`src/rtl/mux_arbiter.sv`:
```
// Packet-level round-robin arbiter for the router's 2:1 output mux.
// A port owns the mux from its HEAD flit through its TAIL flit (wormhole lock).
module mux_arbiter #(
    parameter int          TYPEW     = 2,
    parameter int          SELW      = 5,
    parameter logic [TYPEW-1:0] TYPE_NONE = 2'b00,
    parameter logic [TYPEW-1:0] TYPE_HEAD = 2'b01,
    parameter logic [TYPEW-1:0] TYPE_DATA = 2'b10,
    parameter logic [TYPEW-1:0] TYPE_TAIL = 2'b11,
    parameter int          CNTW      = 16
) (
    input  logic             clk,
    input  logic             rst_,
    input  logic             ivalid_0,
    input  logic [TYPEW-1:0] itype_0,
    input  logic             ivalid_1,
    input  logic [TYPEW-1:0] itype_1,
    input  logic             ordy,
    output logic [SELW-1:0]  sel,
    output logic             gnt_0,
    output logic             gnt_1,
    output logic             busy,
    output logic [CNTW-1:0]  pkt_cnt_0,
    output logic [CNTW-1:0]  pkt_cnt_1,
    output logic             err
);

    typedef enum logic {IDLE, LOCK} state_t;

    state_t            state_reg, state_next;
    logic              owner_reg, owner_next;
    logic              ptr_reg, ptr_next;
    logic              head_done_reg, head_done_next;
    logic              err_reg, err_next;
    logic [SELW-1:0]   sel_reg, sel_next;
    logic [CNTW-1:0]   cnt_reg [2];
    logic [1:0]        cnt_inc;

    logic [1:0]        ivalid;
    logic [TYPEW-1:0]  itype [2];
    logic [1:0]        gnt;
    logic [1:0]        req;
    logic              owner_gnt;
    logic [TYPEW-1:0]  owner_type;

    assign ivalid   = {ivalid_1, ivalid_0};
    assign itype[0] = itype_0;
    assign itype[1] = itype_1;

    generate
        for (genvar gi = 0; gi < 2; gi++) begin : g_port
            // A valid TYPE_NONE flit is never granted, even by the owner.
            assign gnt[gi] = sel_reg[gi] & ivalid[gi] & ordy & (itype[gi] != TYPE_NONE);
            assign req[gi] = ivalid[gi] & (itype[gi] == TYPE_HEAD);

            always_ff @(posedge clk or negedge rst_) begin
                if (!rst_) begin
                    cnt_reg[gi] <= '0;
                end else if (cnt_inc[gi]) begin
                    cnt_reg[gi] <= cnt_reg[gi] + 1'b1;
                end
            end
        end
    endgenerate

    assign owner_gnt  = gnt[owner_reg];
    assign owner_type = itype[owner_reg];

    always_comb begin
        state_next     = state_reg;
        owner_next     = owner_reg;
        ptr_next       = ptr_reg;
        head_done_next = head_done_reg;
        err_next       = err_reg;
        sel_next       = sel_reg;
        cnt_inc        = '0;
        case (state_reg)
            IDLE: begin
                if (|req) begin
                    state_next     = LOCK;
                    head_done_next = 1'b0;
                    owner_next     = (req == 2'b11) ? ptr_reg : req[1];
                    sel_next       = {{(SELW-2){1'b0}}, owner_next, ~owner_next};
                end
            end
            LOCK: begin
                if (owner_gnt) begin
                    head_done_next = 1'b1;
                    case (owner_type)
                        TYPE_TAIL: begin
                            state_next        = IDLE;
                            sel_next          = '0;
                            ptr_next          = ~owner_reg;
                            cnt_inc[owner_reg] = 1'b1;
                        end
                        // A second HEAD inside a packet is passed through as DATA but flagged.
                        TYPE_HEAD: begin
                            if (head_done_reg) begin
                                err_next = 1'b1;
                            end
                        end
                        TYPE_DATA: begin
                        end
                        default: begin
                        end
                    endcase
                end
            end
            default: begin
                state_next = IDLE;
                sel_next   = '0;
            end
        endcase
    end

    always_ff @(posedge clk or negedge rst_) begin
        if (!rst_) begin
            state_reg     <= IDLE;
            owner_reg     <= 1'b0;
            ptr_reg       <= 1'b0;
            head_done_reg <= 1'b0;
            err_reg       <= 1'b0;
            sel_reg       <= '0;
        end else begin
            state_reg     <= state_next;
            owner_reg     <= owner_next;
            ptr_reg       <= ptr_next;
            head_done_reg <= head_done_next;
            err_reg       <= err_next;
            sel_reg       <= sel_next;
        end
    end

    assign sel       = sel_reg;
    assign gnt_0     = gnt[0];
    assign gnt_1     = gnt[1];
    assign busy      = (state_reg == LOCK);
    assign pkt_cnt_0 = cnt_reg[0];
    assign pkt_cnt_1 = cnt_reg[1];
    assign err       = err_reg;

endmodule
```
`config.mk`:
```
export PLATFORM = ihp-sg13g2
export DESIGN_NAME = mux_arbiter
export DESIGN_NICKNAME = d
export VERILOG_FILES = /design/src/rtl/mux_arbiter.sv
export SDC_FILE = /design/constraint.sdc
export NUM_CORES = 1
export LEC_CHECK = 0
export BUFFER_PORTS_ARGS = -buffer_cell sg13g2_buf_4
export CAP_MARGIN = 40
export CORE_UTILIZATION = 57
export DETAILED_ROUTE_END_ITERATION = 12
export PLACE_DENSITY = 0.86
export SYNTH_ARGS = -nofsm -noshare
export SYNTH_HDL_FRONTEND = slang
export SYNTH_SLANG_ARGS = --single-unit
```
`constraint.sdc`:
```
create_clock -name clk -period 2.4 [get_ports clk]
set_clock_uncertainty 0.1 [all_clocks]
set_input_delay 0.24 -clock clk [delete_from_list [all_inputs] [get_ports clk]]
set_output_delay 0.24 -clock clk [all_outputs]
set_load 0.02 [all_outputs]
```
==> impl_metrics.csv, run 1 <==
group,metric,value,unit
outcome,outcome,"finished, final reports clean",
die,die-area,12400,sq um
drt,vias_per_cell,6.08,
clocking,total_setup_buffers_inserted_after_cts,0,
clocking,insertion_delay,220,ps
clocking,clk_pin_slew,40,ps
yosys,syn_avg_cell_area,19.9,sq um
die,row_count,19,
sta,min_period,1490,ps
drt,metal4_length,143,um
critical_path,critPathSlowestCell,"nor3_2",
drt,drt-metal2-wl,3.29,mm
critical_path,critical_path.max_fanout,8,
critical_path,timing.setup.critical_path_class,"reg2reg",
placed_design,gp_congestion,0.510,
die,core_area,5450,sq um
sta,setup_ws,908,ps
critical_path,critPathRequiredTime,2400,ps
placed_design,port_buffers,46,
sta,grt_setup_unrepaired,"no",
finish,multi_input_area,1280,sq um
critical_path,crit_chain,"nand4_1 > nor3_2 > buf_1 > and3_1 > xor2_1",
drt,drt_wl_total,5.90,mm
drt,route.antenna.remaining_nets,0,
hold_path,hold_path_class,"in2async",
yosys,post_synth_inst_count,167,
drt,detail_route.wl_per_cell,26.2,um
finish,fraction_of_layout_cells_with_a_size_suffix_above_1,0.253,
sta,setup_viol_count_final,0,
drt,dr.first_iter.drc_count,96,
global_routing,overflow,0,
clocking,cts_max_level,3,
power_and_ir_drop,powerDensity,360,nW/um^2
critical_path,reg2reg_setup_slack,910,ps
yosys,synth-seq-cells,39,
finish,sequential_cell_area,1910,sq um
power_and_ir_drop,total_leakage_power,114,nW
critical_path,crit_arrival,1490,ps
finish,insertedDiodeCount,0,
die,die_width,111,um
drt,detailroute.wirelength.metal3,2.47,mm
critical_path,path_delay_family,"simple AND/OR/NAND/NOR gates",
yosys,yosysSeqAreaShare,0.576,
sta,fanout_violations,0,
sta,slew_violations,0,
sta,layout_worst_path_cycle_share,0.622,
drt,num_vias,1367,
critical_path,cp-startpoint,"owner_reg",
die,n_tap_cell,0,
placed_design,detailedPlace.worstSlack,855,ps
die,floorplan.io_pins,50,
clocking,cts_hold_buf,0,
power_and_ir_drop,irDropWorstVdd,1.97,mV
finish,final_nets,235,
clocking,cts.path.max_buffers,2,
finish,layout_commonest_cell,"buf_4",
yosys,yosys.cell_types.count,27,
sta,timing.max_slew.rel_slack,0.882,
global_routing,grt_antenna_before_repair,0,
clocking,tritoncts,"done",
die,dieHeight,111,um
clocking,clock-root-buffer,"buf_4",
global_routing,grt_util_all_layers,0.0711,
global_routing,grt_pass1_wl,9.48,mm
drt,dr.pass1.iters,4,
drt,route.top_layer_used,"Metal4",
drt,drt_drc_violations_left,0,
critical_path,rr_startpoint,"owner_reg",
yosys,synth_warnings,1,
global_routing,grt_start_max_net_pins,9,
sta,tightest_slew,295,ps
critical_path,worst_setup_start_kind,"flip-flop",
yosys,syn-cell-area,3320,sq um
sta,setup-tns-final,0,ps
sta,final_hold_vio_count,0,
placed_design,place.detailed.hpwl,4.71,mm
critical_path,worstSetupEndpointType,"flip-flop",
finish,fillCellCount,235,
critical_path,critPathMaxStageDelay,280,ps
finish,synthesis_to_layout_area_growth,23.4,%
clocking,post_cts_resize_count,0,
clocking,numCtsBuffers,9,
die,initial_core_util,0.609,
clocking,cts.sink_count,39,
finish,layout.cells.most_common_list,"55 x buf_4, 39 x dfrbpq_1, 26 x xnor2_1, 14 x nand3_1, 13 x nand2_1",
critical_path,critical_path.n_buffers_inverters,1,
flow_run,timing.max_cap.violations,0,
sta,fmax,670,MHz
global_routing,grt_pass1_vias,1434,
-- final timing paths --
check,endpoint,cells past startpoint
setup / recovery,pkt_cnt_1[12],5
hold / removal,pkt_cnt_0[13],1
setup reg to reg,pkt_cnt_1[12],5
hold reg to reg,pkt_cnt_1[15],1
max in group asynchronous,pkt_cnt_1[6],3
min in group clk,pkt_cnt_1[15],1
-- per-stage QoR --
stage          power, mW  cell area (sq um)  std cells  hold slack [ps]   util
2_1_floorplan       1.11               3330        169              189      -
3_3_place_gp        1.20               3960        215              176  0.727
3_5_place_dp        1.21               3960        215              181  0.727
4_1_cts             1.48               4100        225              118  0.752
5_1_grt             1.53               4100        225              103  0.752
6_report            1.48               4100        225              126  0.752
-- Yosys cell counts, drive strengths merged --
cell / n / share of area
and2: 5 / 0.014
nand2b: 3 / 0.0082
inv: 3 / 0.0049
dfrbpq: 39 / 0.58
a21o: 2 / 0.0077
nand2: 13 / 0.028
nand3b: 3 / 0.011
nor2: 10 / 0.022
mux2: 1 / 0.0055
nor3: 2 / 0.0077
or2: 1 / 0.0027
nand4: 9 / 0.030
o21ai: 9 / 0.025
xor2: 6 / 0.026
nor4: 1 / 0.0066
and3: 4 / 0.015
nand3: 14 / 0.038
nor2b: 2 / 0.0055
buf: 8 / 0.030
a21oi: 1 / 0.0027
tielo: 1 / 0.0022
and4: 4 / 0.017
xnor2: 26 / 0.11
-- power by group --
group	switching, mW	internal [mW]	total [mW]
Clock	0.137	0.138	0.275
Combinational	0.0933	0.0926	0.186
Sequential	0.0477	0.967	1.01
-- cell type report --
| cell class | count | area share |
|---|---|---|
| inverters | 3 | 0.00399 |
| clock buffers | 9 | 0.0319 |
| clock inverters | 1 | 0.00133 |
| flip-flops and latches | 39 | 0.467 |
| tie cells | 3 | 0.00532 |
| repair buffers | 54 | 0.177 |
| multi-input cells | 116 | 0.314 |
-- metal layers --
| layer | vias up | global-route usage |
|---|---|---|
| Metal1 | 709 | - |
| Metal2 | 625 | 0.195 |
| Metal3 | 33 | 0.101 |
| Metal4 | 0 | 0 |
| Metal5 | - | 0 |
-- logic make-up (layout without fill, tap and decap cells) --
group                  after synthesis  count (layout)  synth area share
AO/OA/AOI/OAI                       12              12            0.0350
XOR/XNOR                            32              32             0.140
buffers and inverters               11              67            0.0350
flip-flops                          39              39             0.576
multiplexers                         1               1           0.00547
other                                1               3           0.00219
AND/OR/NAND/NOR                     71              71             0.207
-- worst register-to-register path: cells and delay by family (launching register included) --
| family | cells | stage delay, ps |
|---|---|---|
| xor+xnor | 1 | 110 |
| simple gates | 3 | 690 |
| flops | 1 | 260 |
| buf+inv | 1 | 210 |
(Power assumes the default switching activity.)
==> inputs of run 2 (changes only) <==
- CORE_UTILIZATION: 57 -> 48
- PLACE_DENSITY: 0.86 -> 0.77
- clock period: 2.4 -> 1.3 ns (I/O delays scaled with it)
==> run 2 against run 1 <==
Compared with the run above: count of clock-buffer cells in the layout unchanged; critical path depth did not move; sequential share of layout area down 0.91 points; global-route usage shrank 0.87 points; non-clock buffer count is 8 higher.
==> impl_metrics.csv, run 2 (same netlist as run 1, synthesis figures left out) <==
group,metric,value,unit
outcome,outcome,"finished, final reports clean",
critical_path,critical_path.max_fanout,6,
power_and_ir_drop,powerDensity,654,nW/um^2
die,dieHeight,118,um
sta,tightest_slew,308,ps
critical_path,critPathSlowestCell,"dfrbpq_1",
global_routing,grt_start_max_net_pins,9,
sta,setup_viol_count_final,0,
finish,fraction_of_layout_cells_with_a_size_suffix_above_1,0.266,
sta,layout_worst_path_cycle_share,0.927,
power_and_ir_drop,total_leakage_power,180,nW
drt,drt_wl_total,5.98,mm
clocking,cts.sink_count,39,
drt,dr.first_iter.drc_count,61,
drt,dr.pass1.iters,4,
clocking,insertion_delay,220,ps
critical_path,cp_common_cell,"nand4_1",
finish,sequential_cell_area,1910,sq um
finish,layout_commonest_cell,"buf_4",
power_and_ir_drop,clock_power_share,0.187,
finish,fillCellCount,318,
sta,setup_ws,94.8,ps
critical_path,critPathRequiredTime,1300,ps
drt,metal4_length,59,um
clocking,clock-root-buffer,"buf_4",
sta,timing.max_slew.rel_slack,0.877,
drt,drt-metal2-wl,3.49,mm
clocking,numCtsBuffers,9,
placed_design,detailedPlace.worstSlack,77.4,ps
drt,num_vias,1363,
drt,detail_route.wl_per_cell,25.7,um
placed_design,place.detailed.hpwl,4.69,mm
critical_path,crit_chain,"nand4_1 > nor3_2 > buf_2 > nand4_1 > xnor2_1",
die,die_width,118,um
critical_path,worstSetupEndpointType,"flip-flop",
die,core_area,6550,sq um
placed_design,gp_congestion,0.510,
drt,vias_per_cell,5.85,
hold_path,hold_path_end,"ptr_reg",
critical_path,path_delay_family,"simple AND/OR/NAND/NOR gates",
power_and_ir_drop,power_switching_share,0.188,
power_and_ir_drop,sequential_group_share_of_total_power,0.682,
die,floorplan.io_pins,50,
finish,synthesis_to_layout_area_growth,25.9,%
clocking,cts_max_level,3,
power_and_ir_drop,power.switching,512,uW
critical_path,critPathMaxStageDelay,240,ps
drt,route.antenna.remaining_nets,0,
die,initial_core_util,0.506,
die,die-area,14000,sq um
placed_design,detailed_place.area,4010,sq um
drt,drt_drc_violations_left,0,
global_routing,grt_util_all_layers,0.0624,
global_routing,grt_pass1_vias,1437,
clocking,tritoncts,"done",
critical_path,worst-r2r-cell-count,5,
finish,final_cell_area_excluding_filler_cells,4180,sq um
finish,finalCoreUtilization,0.637,
sta,slew_violations,0,
power_and_ir_drop,irDropWorstVdd,3.13,mV
die,n_tap_cell,0,
global_routing,overflow,0,
power_and_ir_drop,total_power,2.73,mW
clocking,cts.path.max_buffers,2,
critical_path,crit_arrival,1200,ps
critical_path,rr_startpoint,"owner_reg",
die,row_count,21,
finish,final_nets,243,
hold_path,holdCritStartpoint,"itype_0[1]",
critical_path,worst_setup_start_kind,"flip-flop",
critical_path,r2r-end,"pkt_cnt_1[5]",
finish,layout.cells.most_common_list,"55 x buf_4, 39 x dfrbpq_1, 26 x xnor2_1, 14 x nand3_1, 13 x nand2_1",
critical_path,timing.setup.critical_path_class,"reg2reg",
flow_run,timing.max_cap.violations,0,
drt,detailroute.wirelength.metal3,2.43,mm
finish,insertedDiodeCount,0,
global_routing,grt_pass1_wl,9.46,mm
sta,fmax,830,MHz
critical_path,reg2reg_setup_slack,90,ps
finish,multi_input_area,1290,sq um
power_and_ir_drop,internal_power,2.22,mW
power_and_ir_drop,power.combinational.fraction,0.131,
placed_design,port_buffers,46,
hold_path,worstHoldPathCells,4,
critical_path,critical_path.n_buffers_inverters,1,
sta,min_period,1210,ps
sta,final_hold_vio_count,0,
clocking,clk_pin_slew,40,ps
global_routing,grt_antenna_before_repair,0,
hold_path,hold_path_class,"in2reg",
sta,fanout_violations,0,
## run 2: power groups by stage
stage	clock, mW	sequential, mW	combinational [mW]
after global routing	0.578	1.87	0.389
after detailed placement	0	1.88	0.360
after global placement	0	1.88	0.354
after floorplan	0	1.91	0.132
final	0.511	1.86	0.359
after CTS	0.527	1.86	0.362
## run 2: tightest hold or removal path: cells and delay by family
kind,cells,cell delay (ps)
buffers and inverters,1,70
AND/OR/NAND/NOR,3,210
## run 2: repair_timing
action                                  in CTS  in global routing
setup buffers                                0                  1
endpoints found under the setup margin       0                 14
resized for setup                            0                  3
hold buffers                                 0                  1
endpoints found under the hold margin        0                  2
## run 2: final cells by class
class	count	area share
flip-flops and latches	39	0.457
repair buffers	62	0.192
tie cells	3	0.00521
multi-input cells	116	0.309
clock buffers	9	0.0313
inverters	3	0.00391
clock inverters	1	0.00130
## run 2: how the worst max path moves through the flow
| stage | from | end | slack [ps] | cells after the start |
|---|---|---|---|---|
| 2_1_floorplan | busy | pkt_cnt_1[13] | 20 | 6 |
| 3_3_place_gp | owner_reg | pkt_cnt_1[13] | 70 | 5 |
| 3_5_place_dp | ordy | pkt_cnt_0[1] | 80 | 7 |
| 4_1_cts | owner_reg | pkt_cnt_1[12] | 50 | 5 |
| 5_1_grt | owner_reg | pkt_cnt_1[12] | -20 | 5 |
| 6_report | owner_reg | pkt_cnt_1[5] | 90 | 5 |
## run 2: per-layer routing
metal | global-route usage | vias up | share of wire
Metal3 | 0.0960 | 20 | 0.41
Metal5 | 0 | - | 0
Metal4 | 0 | 0 | 0.0099
Metal1 | - | 726 | -
Metal2 | 0.162 | 617 | 0.58
## run 2: through the flow
step / std cells / hold slack, ps / TNS [ps]
finish: 233 / 110 / 0
global route: 233 / 94.5 / -43.9
CTS: 231 / 12.7 / 0
detailed placement: 221 / 175 / 0
global placement: 221 / 176 / 0
floorplan: 169 / 127 / 0
==> inputs of run 3 (changes only) <==
- GPL_TIMING_DRIVEN: default -> 0
==> run 3 against run 2 <==
Compared with the run above: sequential share of layout area fell by 2.0 points; combinational power up 8.9%; cell area up 4.6%; core utilization up 3.0 points; count of clock-buffer cells in the layout is the same; routed wire length is 5.5% higher; cell count rose by 6.0%; non-clock buffer count grew 14; sequential power about the same; sequential cell count unchanged; global-route usage rose by 0.13 points; power rose by 1.5%; critical path type unchanged; largest cell class unchanged; largest power group unchanged.
==> impl_metrics.csv, run 3 (same netlist as run 1, synthesis figures left out) <==
group,metric,value,unit
outcome,outcome,"finished, final reports clean",
clocking,cts.sink_count,39,
drt,drt-metal2-wl,3.73,mm
global_routing,grt_antenna_before_repair,0,
sta,min_period,1250,ps
global_routing,overflow,0,
sta,tightest_slew,227,ps
placed_design,port_buffers,46,
power_and_ir_drop,irDropWorstVdd,4.46,mV
power_and_ir_drop,total_power,2.77,mW
placed_design,place.detailed.hpwl,4.88,mm
finish,fraction_of_layout_cells_with_a_size_suffix_above_1,0.271,
die,die-area,14000,sq um
finish,layout.cells.most_common_list,"56 x buf_4, 38 x dfrbpq_1, 26 x xnor2_1, 22 x buf_1, 14 x nand3_1",
critical_path,critPathMaxStageDelay,220,ps
placed_design,detailed_place.area,4070,sq um
global_routing,grt_start_max_net_pins,9,
drt,drt_wl_total,6.31,mm
drt,dr.pass1.iters,4,
die,initial_core_util,0.506,
die,row_count,21,
sta,timing.max_slew.rel_slack,0.909,
sta,final_hold_vio_count,0,
die,n_tap_cell,0,
critical_path,critPathSlowestCell,"dfrbpq_2",
die,die_width,118,um
power_and_ir_drop,powerDensity,634,nW/um^2
power_and_ir_drop,total_leakage_power,168,nW
drt,route.antenna.remaining_nets,0,
drt,drt_drc_violations_left,0,
critical_path,critical_path.max_fanout,8,
sta,setup_viol_count_final,0,
global_routing,grt_pass1_wl,9.71,mm
critical_path,crit_arrival,1250,ps
drt,metal4_length,138,um
finish,final_cell_area_excluding_filler_cells,4370,sq um
clocking,numCtsBuffers,9,
flow_run,timing.max_cap.violations,0,
clocking,cts_hold_buf,0,
critical_path,worst_setup_start_kind,"flip-flop",
finish,synthesis_to_layout_area_growth,31.7,%
global_routing,grt_pass1_vias,1461,
critical_path,worstSetupEndpointType,"flip-flop",
hold_path,hold_path_class,"in2async",
clocking,cts_max_level,3,
finish,insertedDiodeCount,0,
finish,layout_commonest_cell,"buf_4",
clocking,clk_pin_slew,40,ps
drt,detail_route.wl_per_cell,25.5,um
drt,dr.first_iter.drc_count,133,
global_routing,grt_util_all_layers,0.0637,
clocking,cts.path.max_buffers,2,
sta,grt_setup_unrepaired,"yes",
drt,num_vias,1436,
clocking,insertion_delay,220,ps
die,floorplan.io_pins,50,
sta,layout_worst_path_cycle_share,0.961,
critical_path,crit_chain,"buf_16 > nand4_1 > nor3_2 > buf_8 > buf_16 > nand4_1 > xnor2_1",
sta,setup-tns-final,0,ps
placed_design,gp_congestion,0.508,
clocking,tritoncts,"done",
sta,fmax,800,MHz
drt,vias_per_cell,5.81,
critical_path,timing.setup.critical_path_class,"reg2reg",
clocking,clock-root-buffer,"buf_4",
finish,final_nets,257,
critical_path,critPathRequiredTime,1310,ps
drt,detailroute.wirelength.metal3,2.44,mm
die,core_area,6550,sq um
sta,fanout_violations,0,
die,dieHeight,118,um
sta,slew_violations,0,
-- run 3: cell types whose count changed in the layout (fill, tap and decap cells not counted), sizes merged --
cell,before,now
dlygate4sd3,1,0
buf,70,85
-- run 3: what timing repair did --
action | in CTS | in global routing
gates resized for setup | 9 | 3
pin swaps | 8 | 6
setup buffers | 6 | 9
setup endpoints to repair | 30 | 19
-- run 3: worst paths after layout --
check	startpoint	endpoint	slack, ps	cells past startpoint
setup / recovery	busy	pkt_cnt_1[13]	50	7
hold / removal	rst_	pkt_cnt_1[5]	120	2
setup reg to reg	busy	pkt_cnt_1[13]	50	7
hold reg to reg	pkt_cnt_1[15]	pkt_cnt_1[15]	190	1
max in group asynchronous	rst_	pkt_cnt_0[1]	520	4
min in group clk	ivalid_1	sel[1]	140	5
-- run 3: worst max-delay path, delay by kind of cell (launching register included) --
family        cells  cell delay, ps
xor+xnor          1             120
flops             1             220
simple gates      3             430
buf+inv           3             270
-- run 3: where the power goes --
part | internal, mW | switching [mW]
Combinational | 0.207 | 0.184
Sequential | 1.79 | 0.0801
Clock | 0.256 | 0.261
-- run 3: metal layers --
metal / vias up / part of all wire / track usage
Metal3: 30 / 0.39 / 0.0863
Metal1: 754 / - / -
Metal4: 0 / 0.022 / 0.00273
Metal5: - / 0 / 0
Metal2: 652 / 0.59 / 0.178
-- run 3: per-stage QoR --
step	hold WS, ps	std cells	util	setup slack [ps]
6_report	123	247	0.667	50.2
5_1_grt	117	247	0.667	-42.2
4_1_cts	120	240	0.654	12.1
3_5_place_dp	181	225	0.622	-419
3_3_place_gp	174	215	0.610	-39.5
2_1_floorplan	127	169	-	18.4
-- run 3: cell type report --
cell class                      instances  area (sq um)
Sequential cell                        39          1910
Timing Repair Buffer                   70           924
Inverter                                3          16.3
Fill cell                             318          2180
Buffer                                  6          68.9
Tie cell                                3          21.8
Clock buffer                            9           131
Clock inverter                          1          5.44
Multi-Input combinational cell        116          1290
